## config.mk

```make
export PLATFORM = asap7
export DESIGN_NAME = aes_key_expand
export DESIGN_NICKNAME = d
export VERILOG_FILES = /design/src/rtl/aes_pkg.sv /design/src/rtl/aes_sbox.sv /design/src/rtl/aes_key_expand.sv
export SDC_FILE = /design/constraint.sdc
export NUM_CORES = 1
export LEC_CHECK = 0
export BUFFER_PORTS_ARGS = -buffer_cell BUFx2_ASAP7_75t_R
export CAP_MARGIN = 15
export CORE_MARGIN = 1.5
export CORE_UTILIZATION = 50
export CORNER = TC
export CTS_CLUSTER_SIZE = 28
export DETAILED_ROUTE_END_ITERATION = 10
export PLACE_DENSITY = 0.71
export SLEW_MARGIN = 20
export SYNTH_ARGS = -nofsm -noshare
export SYNTH_HDL_FRONTEND = slang
export SYNTH_HIERARCHICAL = 1
export SYNTH_MINIMUM_KEEP_SIZE = 0
export SYNTH_SLANG_ARGS = --single-unit
```

## constraint.sdc

```tcl
# times in ps, capacitances in fF
create_clock -name clock -period 475 [get_ports clock]
set_clock_uncertainty 15 [all_clocks]
set_input_delay 71.25 -clock clock [delete_from_list [all_inputs] [get_ports clock]]
set_output_delay 71.25 -clock clock [all_outputs]
set_load 1 [all_outputs]
```

## src/rtl/aes_pkg.sv

```systemverilog
// Shared AES-128 key-schedule definitions: FSM encoding, round constants, sizes.
// Latency: n/a (types, constants and a pure function only).
// Backpressure: n/a.
package aes_pkg;

  localparam int NR       = 10;
  localparam int NB_BYTES = 16;

  typedef enum logic [2:0] {
    IDLE,
    LOAD,
    READY,
    STREAM,
    EXPAND,
    DONE
  } state_t;

  // Round constant for the round being produced (1..10); other indices give 00.
  function automatic logic [7:0] rcon(input logic [3:0] rnd);
    logic [7:0] val;
    case (rnd)
      4'd1:    val = 8'h01;
      4'd2:    val = 8'h02;
      4'd3:    val = 8'h04;
      4'd4:    val = 8'h08;
      4'd5:    val = 8'h10;
      4'd6:    val = 8'h20;
      4'd7:    val = 8'h40;
      4'd8:    val = 8'h80;
      4'd9:    val = 8'h1b;
      4'd10:   val = 8'h36;
      default: val = 8'h00;
    endcase
    return val;
  endfunction

endpackage

```

## src/rtl/aes_sbox.sv

```systemverilog
// AES forward S-box, one byte in, one byte out.
// Latency: combinational.
// Backpressure: none.
module aes_sbox (
  input  logic [7:0] din,
  output logic [7:0] dout
);

  localparam logic [0:255][7:0] SBOX = {
    8'h63, 8'h7c, 8'h77, 8'h7b, 8'hf2, 8'h6b, 8'h6f, 8'hc5, 8'h30, 8'h01, 8'h67, 8'h2b, 8'hfe, 8'hd7, 8'hab, 8'h76,
    8'hca, 8'h82, 8'hc9, 8'h7d, 8'hfa, 8'h59, 8'h47, 8'hf0, 8'had, 8'hd4, 8'ha2, 8'haf, 8'h9c, 8'ha4, 8'h72, 8'hc0,
    8'hb7, 8'hfd, 8'h93, 8'h26, 8'h36, 8'h3f, 8'hf7, 8'hcc, 8'h34, 8'ha5, 8'he5, 8'hf1, 8'h71, 8'hd8, 8'h31, 8'h15,
    8'h04, 8'hc7, 8'h23, 8'hc3, 8'h18, 8'h96, 8'h05, 8'h9a, 8'h07, 8'h12, 8'h80, 8'he2, 8'heb, 8'h27, 8'hb2, 8'h75,
    8'h09, 8'h83, 8'h2c, 8'h1a, 8'h1b, 8'h6e, 8'h5a, 8'ha0, 8'h52, 8'h3b, 8'hd6, 8'hb3, 8'h29, 8'he3, 8'h2f, 8'h84,
    8'h53, 8'hd1, 8'h00, 8'hed, 8'h20, 8'hfc, 8'hb1, 8'h5b, 8'h6a, 8'hcb, 8'hbe, 8'h39, 8'h4a, 8'h4c, 8'h58, 8'hcf,
    8'hd0, 8'hef, 8'haa, 8'hfb, 8'h43, 8'h4d, 8'h33, 8'h85, 8'h45, 8'hf9, 8'h02, 8'h7f, 8'h50, 8'h3c, 8'h9f, 8'ha8,
    8'h51, 8'ha3, 8'h40, 8'h8f, 8'h92, 8'h9d, 8'h38, 8'hf5, 8'hbc, 8'hb6, 8'hda, 8'h21, 8'h10, 8'hff, 8'hf3, 8'hd2,
    8'hcd, 8'h0c, 8'h13, 8'hec, 8'h5f, 8'h97, 8'h44, 8'h17, 8'hc4, 8'ha7, 8'h7e, 8'h3d, 8'h64, 8'h5d, 8'h19, 8'h73,
    8'h60, 8'h81, 8'h4f, 8'hdc, 8'h22, 8'h2a, 8'h90, 8'h88, 8'h46, 8'hee, 8'hb8, 8'h14, 8'hde, 8'h5e, 8'h0b, 8'hdb,
    8'he0, 8'h32, 8'h3a, 8'h0a, 8'h49, 8'h06, 8'h24, 8'h5c, 8'hc2, 8'hd3, 8'hac, 8'h62, 8'h91, 8'h95, 8'he4, 8'h79,
    8'he7, 8'hc8, 8'h37, 8'h6d, 8'h8d, 8'hd5, 8'h4e, 8'ha9, 8'h6c, 8'h56, 8'hf4, 8'hea, 8'h65, 8'h7a, 8'hae, 8'h08,
    8'hba, 8'h78, 8'h25, 8'h2e, 8'h1c, 8'ha6, 8'hb4, 8'hc6, 8'he8, 8'hdd, 8'h74, 8'h1f, 8'h4b, 8'hbd, 8'h8b, 8'h8a,
    8'h70, 8'h3e, 8'hb5, 8'h66, 8'h48, 8'h03, 8'hf6, 8'h0e, 8'h61, 8'h35, 8'h57, 8'hb9, 8'h86, 8'hc1, 8'h1d, 8'h9e,
    8'he1, 8'hf8, 8'h98, 8'h11, 8'h69, 8'hd9, 8'h8e, 8'h94, 8'h9b, 8'h1e, 8'h87, 8'he9, 8'hce, 8'h55, 8'h28, 8'hdf,
    8'h8c, 8'ha1, 8'h89, 8'h0d, 8'hbf, 8'he6, 8'h42, 8'h68, 8'h41, 8'h99, 8'h2d, 8'h0f, 8'hb0, 8'h54, 8'hbb, 8'h16
  };

  assign dout = SBOX[din];

endmodule

```

## src/rtl/aes_key_expand.sv

```systemverilog
// AES-128 on-the-fly key expansion: byte-serial key load, byte-serial round-key stream.
// Latency: next -> byte 0 one cycle later, 16 bytes back to back; 4-cycle expand between rounds.
// Backpressure: none on the stream; the consumer paces rounds with next, offered only while ready.
module aes_key_expand #(
  parameter int NR = 10
) (
  input  logic       clock,
  input  logic       reset,
  input  logic       start,
  input  logic       key_valid,
  input  logic [7:0] key_in,
  input  logic       next,
  output logic [7:0] rk_byte,
  output logic       rk_valid,
  output logic [3:0] round_idx,
  output logic       ready,
  output logic       done
);

  import aes_pkg::*;

  state_t        state;
  state_t        state_nxt;
  logic [127:0]  key_q;      // current round key, word 0 / byte 0 in the MSBs
  logic [3:0]    cnt;        // byte counter in LOAD/STREAM, word counter in EXPAND
  logic [31:0]   rot_word;
  logic [31:0]   sub_word;
  logic [31:0]   temp_word;
  logic [31:0]   new_word;

  // SubWord(RotWord(last word)): rotate left one byte, then four parallel S-boxes.
  assign rot_word = {key_q[23:0], key_q[31:24]};

  for (genvar g = 0; g < 4; g++) begin : g_sbox
    aes_sbox u_sbox (
      .din  (rot_word[8*g +: 8]),
      .dout (sub_word[8*g +: 8])
    );
  end

  // key_q is used as a 4-word window: MSW is w[i-4], LSW is w[i-1], so every
  // expand step is the same shift regardless of which word is being produced.
  assign temp_word = (cnt[1:0] == 2'd0) ? (sub_word ^ {rcon(round_idx + 4'd1), 24'h000000})
                                        : key_q[31:0];
  assign new_word  = key_q[127:96] ^ temp_word;

  assign rk_valid = (state == STREAM);
  assign rk_byte  = rk_valid ? key_q[127:120] : 8'h00;
  assign ready    = (state == READY);
  assign done     = (state == DONE);

  // State register.
  always_ff @(posedge clock) begin
    if (reset) state <= IDLE;
    else       state <= state_nxt;
  end

  // Next-state decode; stray start/next/key_valid outside their states fall through.
  always_comb begin
    state_nxt = state;
    case (state)
      IDLE, DONE: if (start) state_nxt = LOAD;
      LOAD:       if (key_valid && cnt == 4'(NB_BYTES - 1)) state_nxt = READY;
      READY:      if (next) state_nxt = STREAM;
      STREAM: begin
        if (cnt == 4'(NB_BYTES - 1)) state_nxt = (round_idx == 4'(NR)) ? DONE : EXPAND;
      end
      EXPAND:     if (cnt == 4'd3) state_nxt = READY;
      default:    state_nxt = IDLE;
    endcase
  end

  // Key register, counters and round index.
  always_ff @(posedge clock) begin
    if (reset) begin
      key_q     <= '0;
      cnt       <= '0;
      round_idx <= '0;
    end else begin
      case (state)
        IDLE, DONE: begin
          if (start) begin
            cnt       <= '0;
            round_idx <= '0;
          end
        end
        LOAD: begin
          if (key_valid) begin
            key_q <= {key_q[119:0], key_in};
            cnt   <= cnt + 4'd1;
          end
        end
        STREAM: begin
          // Rotate so the outgoing byte is always the MSB; 16 rotations restore the key.
          key_q <= {key_q[119:0], key_q[127:120]};
          cnt   <= cnt + 4'd1;
        end
        EXPAND: begin
          key_q <= {key_q[95:0], new_word};
          if (cnt == 4'd3) begin
            cnt       <= '0;
            round_idx <= round_idx + 4'd1;
          end else begin
            cnt <= cnt + 4'd1;
          end
        end
        default: ;
      endcase
    end
  end

endmodule

```

* Word level (Yosys, flattened, before mapping) *
Memories as Yosys holds them, arrays and structs flattened.
Cells that the tools add are included.

storage, ports and cells
  flip-flop bits (word level) = 139
  ROM bits = 8320
  input port bits = 13
  memories = 5

cells by class
  $add $sub $neg = 2
  order comparisons = 4
  equal/unequal tests = 14
  muxes and demuxes = 25
  bitwise logic cells = 6
  reduce and logical (&&, ||, !) cells = 11

memory list
  name             depth  bits a word  rd ports  clocked after Yosys merged registers in  write ports  line            source
  (no name shown)  256    8            1         0                                        0            aes_sbox.sv:28  assign dout = SBOX[din];
  (no name shown)  256    8            1         0                                        0            aes_sbox.sv:28
  (no name shown)  256    8            1         0                                        0            aes_sbox.sv:28
  (no name shown)  256    8            1         0                                        0            aes_sbox.sv:28
  (no name shown)  16     8            1         0                                        0            aes_pkg.sv:21   case (rnd)

operator list
  operator               number
  $pmux W128 S3          1
  $mux W128              1
  $mux W8                9
  $xor A32 B32 Y32       2
  $ge A9 B9 Y1 const B   4
  $not A8 Y9             4
  $mux W32               1
  $mux W4                4
  $pmux W4 S4            1
  $mux W3                5
  $pmux W3 S5            1
  $ne A2 B2 Y1 const B   5
  $add A4 B1 Y4 const B  2
  $eq A4 B4 Y1 const B   2
  $pmux W4 S2            1
  $eq A3 B2 Y1 const B   2
  $eq A3 B3 Y1 const B   2
  $reduce_and A3 Y1      2
  $reduce_and A5 Y1      1
  $eq A4 B2 Y1 const B   1
  $reduce_bool A4 Y1     1
  $eq A3 B1 Y1 const B   1
  $logic_not A3 Y1       1
  $reduce_bool A3 Y1     1
  7 further kinds        7

* Longest topological paths before layout *
Gate-level depths: netlist of the first run.

  depth after elaboration = 8
  mapped depth = 15
  gate-level depth less buffers = 12

* Hierarchy *
The synthesis of the first run kept the hierarchy.

by module, submodules not included
  module                           times used  cells an instance  area an instance (µm²)  sequential area each (µm²)
  aes_sbox (g_sbox[1].u_sbox ...)  3           546                54.748                  0.000
  aes_key_expand                   1           1071               128.741                 40.532
  aes_sbox (g_sbox[0].u_sbox)      1           553                56.702                  0.000

* Worst setup path after synthesis of the first run *
No wires, ideal clock.

  path type = reg-to-reg
  from = register key_q[1]
  to = register key_q[8]
  library setup time = 17.9 ps
  arrival time = 419.2 ps
  required time = 442.1 ps
  slack = 22.9 ps
  stages on the path, launching flop included = 14
  buffers on the path = 1
  clock period less this slack = 452.1 ps
  path through = DFFHQNx1 -> INVx1 -> BUFx4f -> NOR2x1 -> OA21x2 -> OA21x2 -> OR3x1 -> OA211x2 -> OR4x1 -> AND3x1 -> AO21x1 -> XNOR2x2 -> OA211x2 -> OA21x2

on the way
  word-level cells in the longest chain between the ends = 8

ends and longest elaborated chain
  element                                     line                  source
  start: declaration                          aes_key_expand.sv:24  logic [127:0] key_q;
  start signal: assignment                    aes_key_expand.sv:89  key_q <= {key_q[119:0], key_in};
  start signal: assignment                    aes_key_expand.sv:95  key_q <= {key_q[119:0], key_q[127:120]};
  start signal: assignment                    aes_key_expand.sv:99  key_q <= {key_q[95:0], new_word};
  $not A8 Y9 (not written as such)            aes_sbox.sv:28
  $mem_v2 Z256 W8                             --
  $mux W8 (not written as such) (2 in a row)  aes_sbox.sv:28
  net sub_word[8]                             aes_key_expand.sv:27  logic [31:0] sub_word;
  $xor A32 B32 Y32                            aes_key_expand.sv:43  assign temp_word = (cnt[1:0] == 2'd0) ? (sub_word ^ {rcon(round_idx + 4'd1), 24'h000000})
  $mux W32                                    aes_key_expand.sv:43
  $xor A32 B32 Y32                            aes_key_expand.sv:45  assign new_word = key_q[127:96] ^ temp_word;
  $pmux W128 S3                               aes_key_expand.sv:80  case (state)

The timed path passes the listed nets, and every way through them passes these cells. The select of a mux whose other input is x is not followed.
A chain may end at the register's enable or synchronous reset.

* Worst setup path in the final report of the first run *
  from = register state[0]
  to = register key_q[38]

on the way
  word-level cells in the longest chain between the ends = 3
  elaborated cells on any way between the ends = 7

ends and longest elaborated chain
  element                                                              line                  source
  start: declaration                                                   aes_key_expand.sv:22  state_t state;
  start signal: assignment                                             aes_key_expand.sv:55  else state <= state_nxt;
  $eq A3 B1 Y1 (tied with other cells)                                 aes_key_expand.sv:80
  $ne A2 B2 Y1 (no line) / $reduce_bool A3 Y1 (equally long branches)  --
  $reduce_and A2 Y1 (no line)                                          --

Several ways; a longest one is shown, not always the timed one.

==> results of run 1 <==
## worst max-delay path, cell delays in order, from the launching register on
cell	delay (ps)
DFFHQNx1	87
INVx1	51
OA211x2	79
OR2x2	37
BUFx6f	33
OA211x2	84
OA21x2	26
## timing repair
item,4_1_cts,5_1_grt
pin swaps,0,15
setup buffers,3,40
gates resized for setup,7,79
setup endpoints to repair,5,34
cloned,0,12
## Yosys cell counts, drive strengths merged (7+ instances only)
master / instances / area, um^2
NOR2: 135 / 11.9
AO21: 360 / 31.5
OA222: 13 / 2.27
XOR2: 16 / 2.57
NAND2: 223 / 19.5
DFFHQN: 139 / 40.5
OAI21: 68 / 7.93
AND2: 321 / 28.3
BUF: 396 / 31.4
AOI22: 14 / 2.04
AOI211: 23 / 4.02
AOI21: 112 / 13.1
OA33: 11 / 1.60
OA211: 180 / 21.0
AO32: 58 / 6.77
OAI22: 15 / 2.19
OR4: 68 / 6.94
OA22: 12 / 1.75
OR3: 251 / 22.0
AND3: 143 / 12.5
AND5: 11 / 1.28
INV: 99 / 4.51
AO211: 10 / 2.33
AND4: 54 / 5.51
OA21: 262 / 26.7
AO22: 9 / 1.18
AO31: 7 / 1.63
OR2: 45 / 4.20
XNOR2: 35 / 5.61
AO221: 125 / 18.2
NOR3: 10 / 1.60
AOI221: 21 / 4.29
## layer usage
layer	vias up	track usage [%]	part of all wire [%]
M1	12200	-	-
M2	18100	33.7	28
M3	4747	29.7	47
M4	610	5.56	21
M5	34	3.23	4.2
M6	10	0.0212	0.15
M7	-	0.316	0.23
## worst max-delay path by stage
stage,startpoint,to,slack (ps),cells past startpoint
6_report,state[0]$_SDFFE_PP0P_,key_q[38]$_SDFFE_PP0P_,-4,6
2_1_floorplan,key_q[1]$_SDFFE_PP0P_,key_q[8]$_SDFFE_PP0P_,23,13
4_1_cts,key_q[27]$_SDFFE_PP0P_,key_q[3]$_SDFFE_PP0P_,-2,13
3_5_place_dp,key_q[24]$_SDFFE_PP0P_,key_q[3]$_SDFFE_PP0P_,-6,14
5_1_grt,key_q[25]$_SDFFE_PP0P_,key_q[3]$_SDFFE_PP0P_,-13,13
3_3_place_gp,key_q[24]$_SDFFE_PP0P_,key_q[3]$_SDFFE_PP0P_,-3,13
## power by group through the flow
stage,registers (mW),logic (mW),clock network [mW]
after CTS,0.557,4.98,0.502
after floorplan,0.540,4.18,0
final,0.559,5.23,0.505
after detailed placement,0.566,4.96,0
after global placement,0.565,4.93,0
after global routing,0.562,5.33,0.515
## kinds of logic (layout without fill, tap and decap cells)
group / Yosys count / in the layout / synth area share (%)
adder cells (fa/ha/maj): 1 / 1 / 0.0375
flip-flops: 139 / 139 / 11.6
buffers and inverters: 495 / 566 / 10.3
AO/OA/AOI/OAI: 1312 / 1313 / 43.1
XOR/XNOR: 51 / 51 / 2.34
AND/OR/NAND/NOR: 1264 / 1264 / 32.6
## area by class of cell
class                      count  area, um^2  area share, %
multi-input combinational   2629         276           71.7
timing repair buffer         433        47.6           12.4
sequential                   139        40.5           10.6
clock buffer                  24        7.13           1.86
tap                          243        7.09           1.84
inverter                      99        5.15           1.34
clock inverter                 8       0.977          0.254
timing repair inverter         2       0.102         0.0266
## cell usage in the layout (no fill, tap or decap), types with 37 or more instances in the layout
master	n
AND3x1	141
AND2x2	308
BUFx6f	114
OR2x2	37
AO21x1	360
OAI21x1	68
OR3x1	250
AND4x1	54
OA211x2	181
INVx1	60
AOI21x1	112
AO32x1	58
NAND2x1	212
OR4x1	68
OA21x2	262
DFFHQNx1	139
BUFx3	260
AO221x1	125
NOR2x1	129
## sequential cells by signal, summed over array words and instances (netlist names)
register and flops:
cnt 4, key_q 128, round_idx 4, state 3
## per-stage QoR
step,setup slack [ps],std cells,hold WS (ps),util [%],area [um^2]
after global routing,-12.7,3577,22.0,55.6,384
after CTS,-2.19,3525,21.0,54.3,375
after floorplan,22.9,3262,41.7,-,350
final,-3.92,3577,25.9,55.6,384
after detailed placement,-5.59,3490,44.9,53.0,366
after global placement,-3.17,3490,43.1,53.0,366
==> impl_results.md, run 1 <==
* Status: finished with violations
* Failing checks: negative setup slack
* DR vias/cell at 9.98
* Fin. max-slew vios at 0
* Worst Hold End: key_q[87]$_SDFFE_PP0P_
* Slew @ Worst Pin at 196 ps
* Final min period at 479 ps
* Gpl congestion at 0.695
* Worst Setup Start Kind: flip-flop
* Synth Flop Type: DFFHQNx1
* Core area at 692 um^2
* Net Sw Frac at 46.3%
* Beginning of the worst hold path: reset
* Switching pwr at 2.92 mW
* Worst-path fanout max at 83
* Layout fillers at 3451
* Post-detail-place hpwl at 8180 um
* Reg2reg end: key_q[38]$_SDFFE_PP0P_
* H-tree depth at 4
* Initial Util at 50.6%
* Worst hold path type: input pin to flip-flop
* Die area at 867 um^2
* Leakage Power at 449 nW
* First-pass DRT Iterations at 5
* Sequential share of the synthesized area at 11.6%
* Antenna diodes at 0
* YS warnings at 36
* Share of power burned in the clock network at 8.0%
* TritonCTS Sinks at 139
* Vias in the first global route at 29800
* Clk buf depth at 2
* M4 routed WL at 2390 um
* Setup violators final at 13
* Syn Area/Cell at 0.107 um^2
* Global-route wire length before repair at 16800 um
* Hold Fails Final Rpt at 0
* Nets at 3334
* Global-route congestion overflow total at 0
* Slew headroom at 38.6%
* WS Path Type: flip-flop to flip-flop
* WHS Path Cells at 2
* Cts bufs inserted at 17
* Fmax achieved at 2090 MHz
* Async SR Flop Fraction at 0%
* R2R Path Start: state[0]$_SDFFE_PP0P_
* IO buf count at 27
* Die height at 29.4 um
* Num rows at 97
* Post-Syn Instances at 3262
* WL final at 11600 um
* CTS tree: built
* WL per Instance at 3.24 um
* Post-Syn Area at 350 um^2
* Final Cycle Share at 101%
* Tot GR Track Use at 14.9%
* CTS Hold Buffers Added at 0
* Reg2Reg Depth at 6
* Worst R2R Setup Slack at -4 ps
* Power Total at 6.30 mW
* Worst-Skew Late Latency at 80 ps
* Synth Register Bits at 139
* Syn_nets at 3275
* CP Data Required Time at 531 ps
* Horiz. Die Dim at 29.4 um
* Largest net degree at the start of global routing at 142
* CP Capture Type: flip-flop
* Clock transition at path regs at 14 ps
* RSZ-0062 raised after global routing: true
* Fraction of layout cells with a size suffix above 1 at 43.6%
* Area growth, synth to finish at 9.86%
* Residual DRC count at 0
* Crit path DAT at 535 ps
* Post-route ant nets at 0
* Wl on M2 at 3240 um
* Seq pwr share at 8.9%
* Max-cap viol count at 0
* 1st-iter DRT viols at 1448
* Max VDD drop at 6.90 mV
* Worst setup margin at -3.92 ps
* Io pins at 28
* Int Pwr at 3.38 mW
* Setup tns final at -33.4 ps
* CTS root buf: BUFx8
* M3 WL at 5440 um
* PD cells at 16400 mW/mm^2
* Cell variety after synth at 48
* Total number of vias at 35700
* Gate power share at 83.1%
Note: power is estimated with default switching activity, not from simulation.
==> run 2: changes to the inputs <==
--- a/config.mk
+++ b/config.mk
@@ -13,6 +13,7 @@
 export CTS_CLUSTER_SIZE = 28
 export DETAILED_ROUTE_END_ITERATION = 10
 export PLACE_DENSITY = 0.71
+export REMOVE_ABC_BUFFERS = 1
 export SLEW_MARGIN = 20
 export SYNTH_ARGS = -nofsm -noshare
 export SYNTH_HDL_FRONTEND = slang
==> run 2 against run 1 <==
  * The run still ends with negative setup slack unresolved
  * Wire length decreased by 4.3%
  * Flip-flop and latch count unchanged
  * Global-route usage decreased by 0.48 points
  * Via count decreased by 2.7%
  * Worst hold slack improved by 9.3 ps
  * Critical path type unchanged
  * Critical endpoint is now key_q[3]$_SDFFE_PP0P_
==> impl_results.md, run 2 (same netlist as run 1, synthesis figures left out) <==
* Dpl cell area at 361 um^2 (-1.4%)
* Cts bufs inserted at 17 (unchanged)
* Initial Util at 50.6% (unchanged)
* Global-route wire length before repair at 16400 um (-2.2%)
* WL per Instance at 3.17 um (-2.2%)
* Die height at 29.4 um (unchanged)
* Worst-path fanout max at 55 (-34%)
* Place WS at -1.66 ps (+3.93 ps)
* Number of flip-flops under the largest register name at 128 (unchanged)
* Total number of vias at 34800 (-2.7%)
* Failing checks: negative setup slack
* Max VDD drop at 8.68 mV (+26%)
* Post-route ant nets at 0 (unchanged)
* CP Data Required Time at 518 ps (-13 ps)
* Layout fillers at 3410 (-1.2%)
* DR vias/cell at 9.93 (-0.51%)
* WL final at 11100 um (-4.3%)
* CTS Hold Buffers Added at 0 (unchanged)
* Largest net degree at the start of global routing at 143 (+0.70%)
* Vias in the first global route at 29300 (-1.7%)
* Status: finished with violations
* First-pass DRT Iterations at 5 (unchanged)
* Final Cycle Share at 101% (-0.30 points)
* Horiz. Die Dim at 29.4 um (unchanged)
* TritonCTS Sinks at 139 (unchanged)
* Global-route congestion overflow total at 0 (unchanged)
* Worst Setup Start Kind: flip-flop
* Leakage Power at 429 nW (-4.4%)
* 1st-iter DRT viols at 1520 (+5.0%)
* Reg2Reg Depth at 13 (+7)
* Tot GR Track Use at 14.4% (-0.48 points)
* Most frequent cells in the layout: AO21x1, AND2x2, OA21x2, OR3x1, BUFx3
* Slew @ Worst Pin at 211 ps (+14.9 ps)
* CTS root buf: BUFx8
* CTS tree: built
* Post-detail-place hpwl at 7780 um (-4.8%)
* Core area at 692 um^2 (unchanged)
* CP Capture Type: flip-flop
* Top reg by flops: key_q
* Antenna diodes at 0 (unchanged)
* Gpl congestion at 0.686 (-1.4%)
* Max-cap viol count at 0 (unchanged)
* Worst hold path type: input pin to flip-flop
* Slew headroom at 34.0% (-4.7 points)
* PD cells at 16400 mW/mm^2 (+0.31%)
* Die area at 867 um^2 (unchanged)
* Residual DRC count at 0 (unchanged)
* Final min period at 477 ps (-1.42 ps)
* H-tree depth at 4 (unchanged)
* Area growth, synth to finish at 7.33%
* Fraction of layout cells with a size suffix above 1 at 42.1% (-1.5 points)
* Design area at 375 um^2 (-2.3%)
* Clock transition at path regs at 12 ps (about the same)
* Fmax achieved at 2090 MHz (+0.30%)
* Num rows at 97 (unchanged)
* Nets at 3259 (-2.2%)
* Fin. max-slew vios at 0 (unchanged)
* Hold Fails Final Rpt at 0 (unchanged)
* Crit path DAT at 520 ps (-15 ps)
* Clk buf depth at 2 (unchanged)
* Commonest non-fill, non-tap cell in the layout: AO21x1
* Hold_ws at 35.2 ps (+9.31 ps)
* WS Path Type: flip-flop to flip-flop
* Biggest regs: key_q: 128 flops, cnt: 4 flops, round_idx: 4 flops
* Worst setup margin at -2.49 ps (+1.42 ps)
* Setup violators final at 5 (-8)
* Io pins at 28 (unchanged)
* IO buf count at 27 (unchanged)
* Worst-Skew Late Latency at 79 ps (about the same)
* RSZ-0062 raised after global routing: true
* WHS Path Cells at 3 (+1)
run 2: area by class of cell:
class | instances | area, um^2 | area share [%]
repair inverters | 2 | 0.0875 | 0.0233
clock buffers | 26 | 7.76 | 2.07
well taps | 243 | 7.09 | 1.89
flip-flops and latches | 139 | 40.5 | 10.8
inverters | 99 | 5.04 | 1.34
clock inverters | 4 | 0.365 | 0.0971
repair buffers | 359 | 39.7 | 10.6
multi-input cells | 2628 | 275 | 73.2
run 2: stage by stage:
stage / total power [mW] / util [%] / std cells / setup TNS, ps
3_3_place_gp: 5.41 / 52.2 / 3440 / -0.522
3_5_place_dp: 5.45 / 52.2 / 3440 / -3.15
6_report: 6.17 / 54.3 / 3500 / -6.19
5_1_grt: 6.29 / 54.3 / 3500 / -29.6
4_1_cts: 5.97 / 53.4 / 3470 / 0
2_1_floorplan: 4.65 / - / 2866 / -81844
run 2: where the power goes:
part / switching (mW) / total (mW) / leakage [nW] / internal (mW)
sequential: 0.0807 / 0.560 / 30.6 / 0.480
combinational: 2.60 / 5.09 / 386 / 2.49
clock: 0.165 / 0.517 / 12.7 / 0.352
total: 2.85 / 6.17 / 429 / 3.32
run 2: path summary, 6_finish.rpt:
check / startpoint / to / slack, ps
setup / recovery: key_q[26]$_SDFFE_PP0P_ / key_q[3]$_SDFFE_PP0P_ / -2
hold reg to reg: key_q[6]$_SDFFE_PP0P_ / key_q[6]$_SDFFE_PP0P_ / 46
hold / removal: reset / state[2]$_SDFFE_PP0P_ / 35
setup reg to reg: key_q[26]$_SDFFE_PP0P_ / key_q[3]$_SDFFE_PP0P_ / -2
run 2: critical path, cell delays in order, from the launching register on:
cell and delay, ps:
DFFHQNx1 64, INVx2 23, BUFx24 35, OR2x2 38, BUFx6f 20, AO21x1 26
OA211x2 37, OA21x2 25, AO221x1 32, AND3x1 19, AO21x1 24, XOR2x2 26
AO221x1 34, AOI21x1 15
run 2: routing by layer:
layer | wire length (um) | track usage (%)
M7 | 0 | 0
M6 | 15 | 0
M5 | 435 | 2.79
M4 | 1950 | 3.25
M3 | 5500 | 30.4
M2 | 3180 | 33.0
run 2: what timing repair did:
action / 4_1_cts / 5_1_grt
pin swaps: 0 / 6
setup buffers: 0 / 26
setup endpoints to repair: 3 / 29
gates cloned: 0 / 3
resized for setup: 2 / 60
endpoints found under the hold margin: 0 / 0
==> run 3: changes to the inputs <==
--- a/config.mk
+++ b/config.mk
@@ -13,6 +13,7 @@
 export CTS_CLUSTER_SIZE = 28
 export DETAILED_ROUTE_END_ITERATION = 10
 export PLACE_DENSITY = 0.71
+export RECOVER_POWER = 50
 export REMOVE_ABC_BUFFERS = 1
 export SLEW_MARGIN = 20
 export SYNTH_ARGS = -nofsm -noshare
==> run 3 against run 2 <==
  * The run still ends with negative setup slack unresolved
  * Worst setup slack worse by 5.2 ps
  * Non-clock buffer count unchanged
  * Clock power about the same
  * Count of clock-buffer cells in the layout did not move
  * Cell area is essentially flat
  * Largest power group unchanged
  * Die area unchanged
  * Critical path type unchanged
==> impl_results.md, run 3 (same netlist as run 1, synthesis figures left out) <==
* CP Data Required Time at 516 ps (about the same)
* Place WS at -1.66 ps (unchanged)
* Power Total at 6.18 mW (+0.18%)
* DR vias/cell at 9.94 (about the same)
* CP Capture Type: flip-flop
* Worst Hold End: key_q[122]$_SDFFE_PP0P_
* Leakage Power at 429 nW (-0.14%)
* Reg2reg end: key_q[0]$_SDFFE_PP0P_
* CTS tree: built
* Total number of vias at 34800 (+0.072%)
* Master of the slowest instance on the critical path: DFFHQNx1
* Die area at 867 um^2 (unchanged)
* Status: finished with violations
* Number of flip-flops under the largest register name at 128 (unchanged)
* Final min period at 483 ps (+5.22 ps)
* Die height at 29.4 um (unchanged)
* WL per Instance at 3.17 um (about the same)
* TritonCTS Sinks at 139 (unchanged)
* Initial Util at 50.6% (unchanged)
* CP peak stage delay at 64 ps (about the same)
* Horiz. Die Dim at 29.4 um (unchanged)
* Fmax achieved at 2070 MHz (-1.1%)
* Commonest non-fill, non-tap cell in the layout: AO21x1
* Crit path DAT at 524 ps (+4 ps)
* First-pass DRT Iterations at 4 (-1)
* Area growth, synth to finish at 7.28% (about the same)
* Beginning of the worst hold path: reset
* Worst Setup Start Kind: flip-flop
* Clk buf depth at 2 (unchanged)
* Fin. max-slew vios at 0 (unchanged)
* M2 Use GR at 33.0% (unchanged)
* PD cells at 16500 mW/mm^2 (+0.23%)
* Max VDD drop at 8.56 mV (-1.3%)
* H-tree depth at 4 (unchanged)
* Clock transition at path regs at 13 ps (about the same)
* 1st-iter DRT viols at 1597 (+5.1%)
* Num rows at 97 (unchanged)
* Gpl congestion at 0.686 (unchanged)
* Layer with the highest usage: M2
* Antenna diodes at 0 (unchanged)
* Worst setup margin at -7.72 ps (-5.22 ps)
* Worst-path fanout max at 55 (unchanged)
* Residual DRC count at 0 (unchanged)
* Reg2Reg Depth at 13 (unchanged)
* Fraction of layout cells with a size suffix above 1 at 42.1% (about the same)
* Biggest regs: key_q: 128 flops, cnt: 4 flops, round_idx: 4 flops
* Slew @ Worst Pin at 286 ps (+75.1 ps)
* CTS root buf: BUFx8
* M3 Track Usage GR at 30.4% (unchanged)
* Worst-Skew Late Latency at 80 ps (about the same)
* Most frequent cells in the layout: AO21x1, AND2x2, OA21x2, OR3x1, BUFx3
* Failing checks: negative setup slack
* Nets at 3259 (unchanged)
* Global-route wire length before repair at 16400 um (unchanged)
* M4 Use GR at 3.25% (unchanged)
* Global-route congestion overflow total at 0 (unchanged)
* Final Cycle Share at 102% (+1.1 points)
* Io pins at 28 (unchanged)
* Slew headroom at 10.5% (-23 points)
* Core area at 692 um^2 (unchanged)
* Hold_ws at 34.6 ps (-0.544 ps)
* R2R Path Start: key_q[26]$_SDFFE_PP0P_
* Largest net degree at the start of global routing at 143 (unchanged)
* Hold Fails Final Rpt at 0 (unchanged)
* Post-route ant nets at 0 (unchanged)
* RSZ-0062 raised after global routing: true
* Setup violators final at 9 (+4)
* WHS Path Cells at 3 (unchanged)
* Cts bufs inserted at 17 (unchanged)
* Cells along the critical path: INVx2 -> BUFx24 -> BUFx6f -> AND3x1 -> OA21x2 -> OR4x1 -> AO221x1 -> OA221x2 -> AND3x1 -> AO21x1 -> XOR2x2 -> AO221x1 -> AOI21x1
* IO buf count at 27 (unchanged)
* WS Path Type: flip-flop to flip-flop
* Worst R2R Setup Slack at -8 ps (-5 ps)
* Max-cap viol count at 0 (unchanged)
* Worst hold path type: input pin to flip-flop
* Post-detail-place hpwl at 7780 um (unchanged)
* Layout fillers at 3413 (+0.088%)
* Top reg by flops: key_q
* Tot GR Track Use at 14.4% (unchanged)
* WL final at 11100 um (about the same)
* Vias in the first global route at 29300 (unchanged)
run 3: cell types whose count changed in the layout (fill, tap and decap cells not counted):
cell	delta
BUFx6f	-2
BUFx3	-2
INVx2	-1
BUFx2	+4
INVx1	+1
run 3: repair_timing:
item | 4_1_cts | 5_1_grt
gates cloned | 0 | 3
hold buffers | 0 | 0
endpoints found under the setup margin | 3 | 29
gates resized for setup | 2 | 60
setup buffers | 0 | 26
pin swaps | 0 | 6
run 3: final cells by class:
type / instances / area [um^2] / area share [%]
flip-flops and latches: 139 / 40.5 / 10.8
repair inverters: 2 / 0.0875 / 0.0233
clock buffers: 26 / 7.76 / 2.07
well taps: 243 / 7.09 / 1.89
multi-input cells: 2628 / 275 / 73.2
clock inverters: 4 / 0.365 / 0.0972
inverters: 99 / 5.03 / 1.34
repair buffers: 359 / 39.6 / 10.5
run 3: worst max-delay path by stage:
stage / start / end / slack [ps] / cells past startpoint
after global routing: key_q[28]$_SDFFE_PP0P_ / key_q[2]$_SDFFE_PP0P_ / -7 / 14
after global placement: key_q[19]$_SDFFE_PP0P_ / key_q[27]$_SDFFE_PP0P_ / -0.5 / 12
after CTS: key_q[16]$_SDFFE_PP0P_ / key_q[24]$_SDFFE_PP0P_ / 0.3 / 12
final: key_q[26]$_SDFFE_PP0P_ / key_q[0]$_SDFFE_PP0P_ / -8 / 13
after detailed placement: key_q[19]$_SDFFE_PP0P_ / key_q[27]$_SDFFE_PP0P_ / -2 / 12
after floorplan: state[2]$_SDFFE_PP0P_ / key_q[28]$_SDFFE_PP0P_ / -699 / 5
run 3: critical path: cells and delay by family, from the launching register on:
family,cells,cell delay (ps)
compound gates,6,155
buf+inv,3,98
simple gates,3,77
flops,1,64
xor+xnor,1,26
run 3: metal layers:
layer / wire length [um] / share of wire, % / vias to the layer above
M4: 2000 / 18 / 489
M6: 4 / 0.036 / 0
M1: - / - / 12000
M5: 401 / 3.6 / 10
M7: 0 / 0 / -
M3: 5530 / 50 / 4383
M2: 3160 / 28 / 17900
run 3: metrics by stage:
stage | utilization [%] | TNS (ps) | instances | cell area (um^2)
3_3_place_gp | 52.2 | -0.522 | 3440 | 361
4_1_cts | 53.4 | 0 | 3470 | 370
2_1_floorplan | - | -81844 | 2866 | 318
3_5_place_dp | 52.2 | -3.15 | 3440 | 361
6_report | 54.2 | -32.8 | 3500 | 375
5_1_grt | 54.2 | -34.0 | 3500 | 375
run 3: power by group:
| part | internal [mW] | total, mW | switching (mW) |
|---|---|---|---|
| Combinational | 2.50 | 5.10 | 2.60 |
| Clock | 0.352 | 0.517 | 0.165 |
| Sequential | 0.480 | 0.560 | 0.0805 |
| Total | 3.33 | 6.18 | 2.85 |
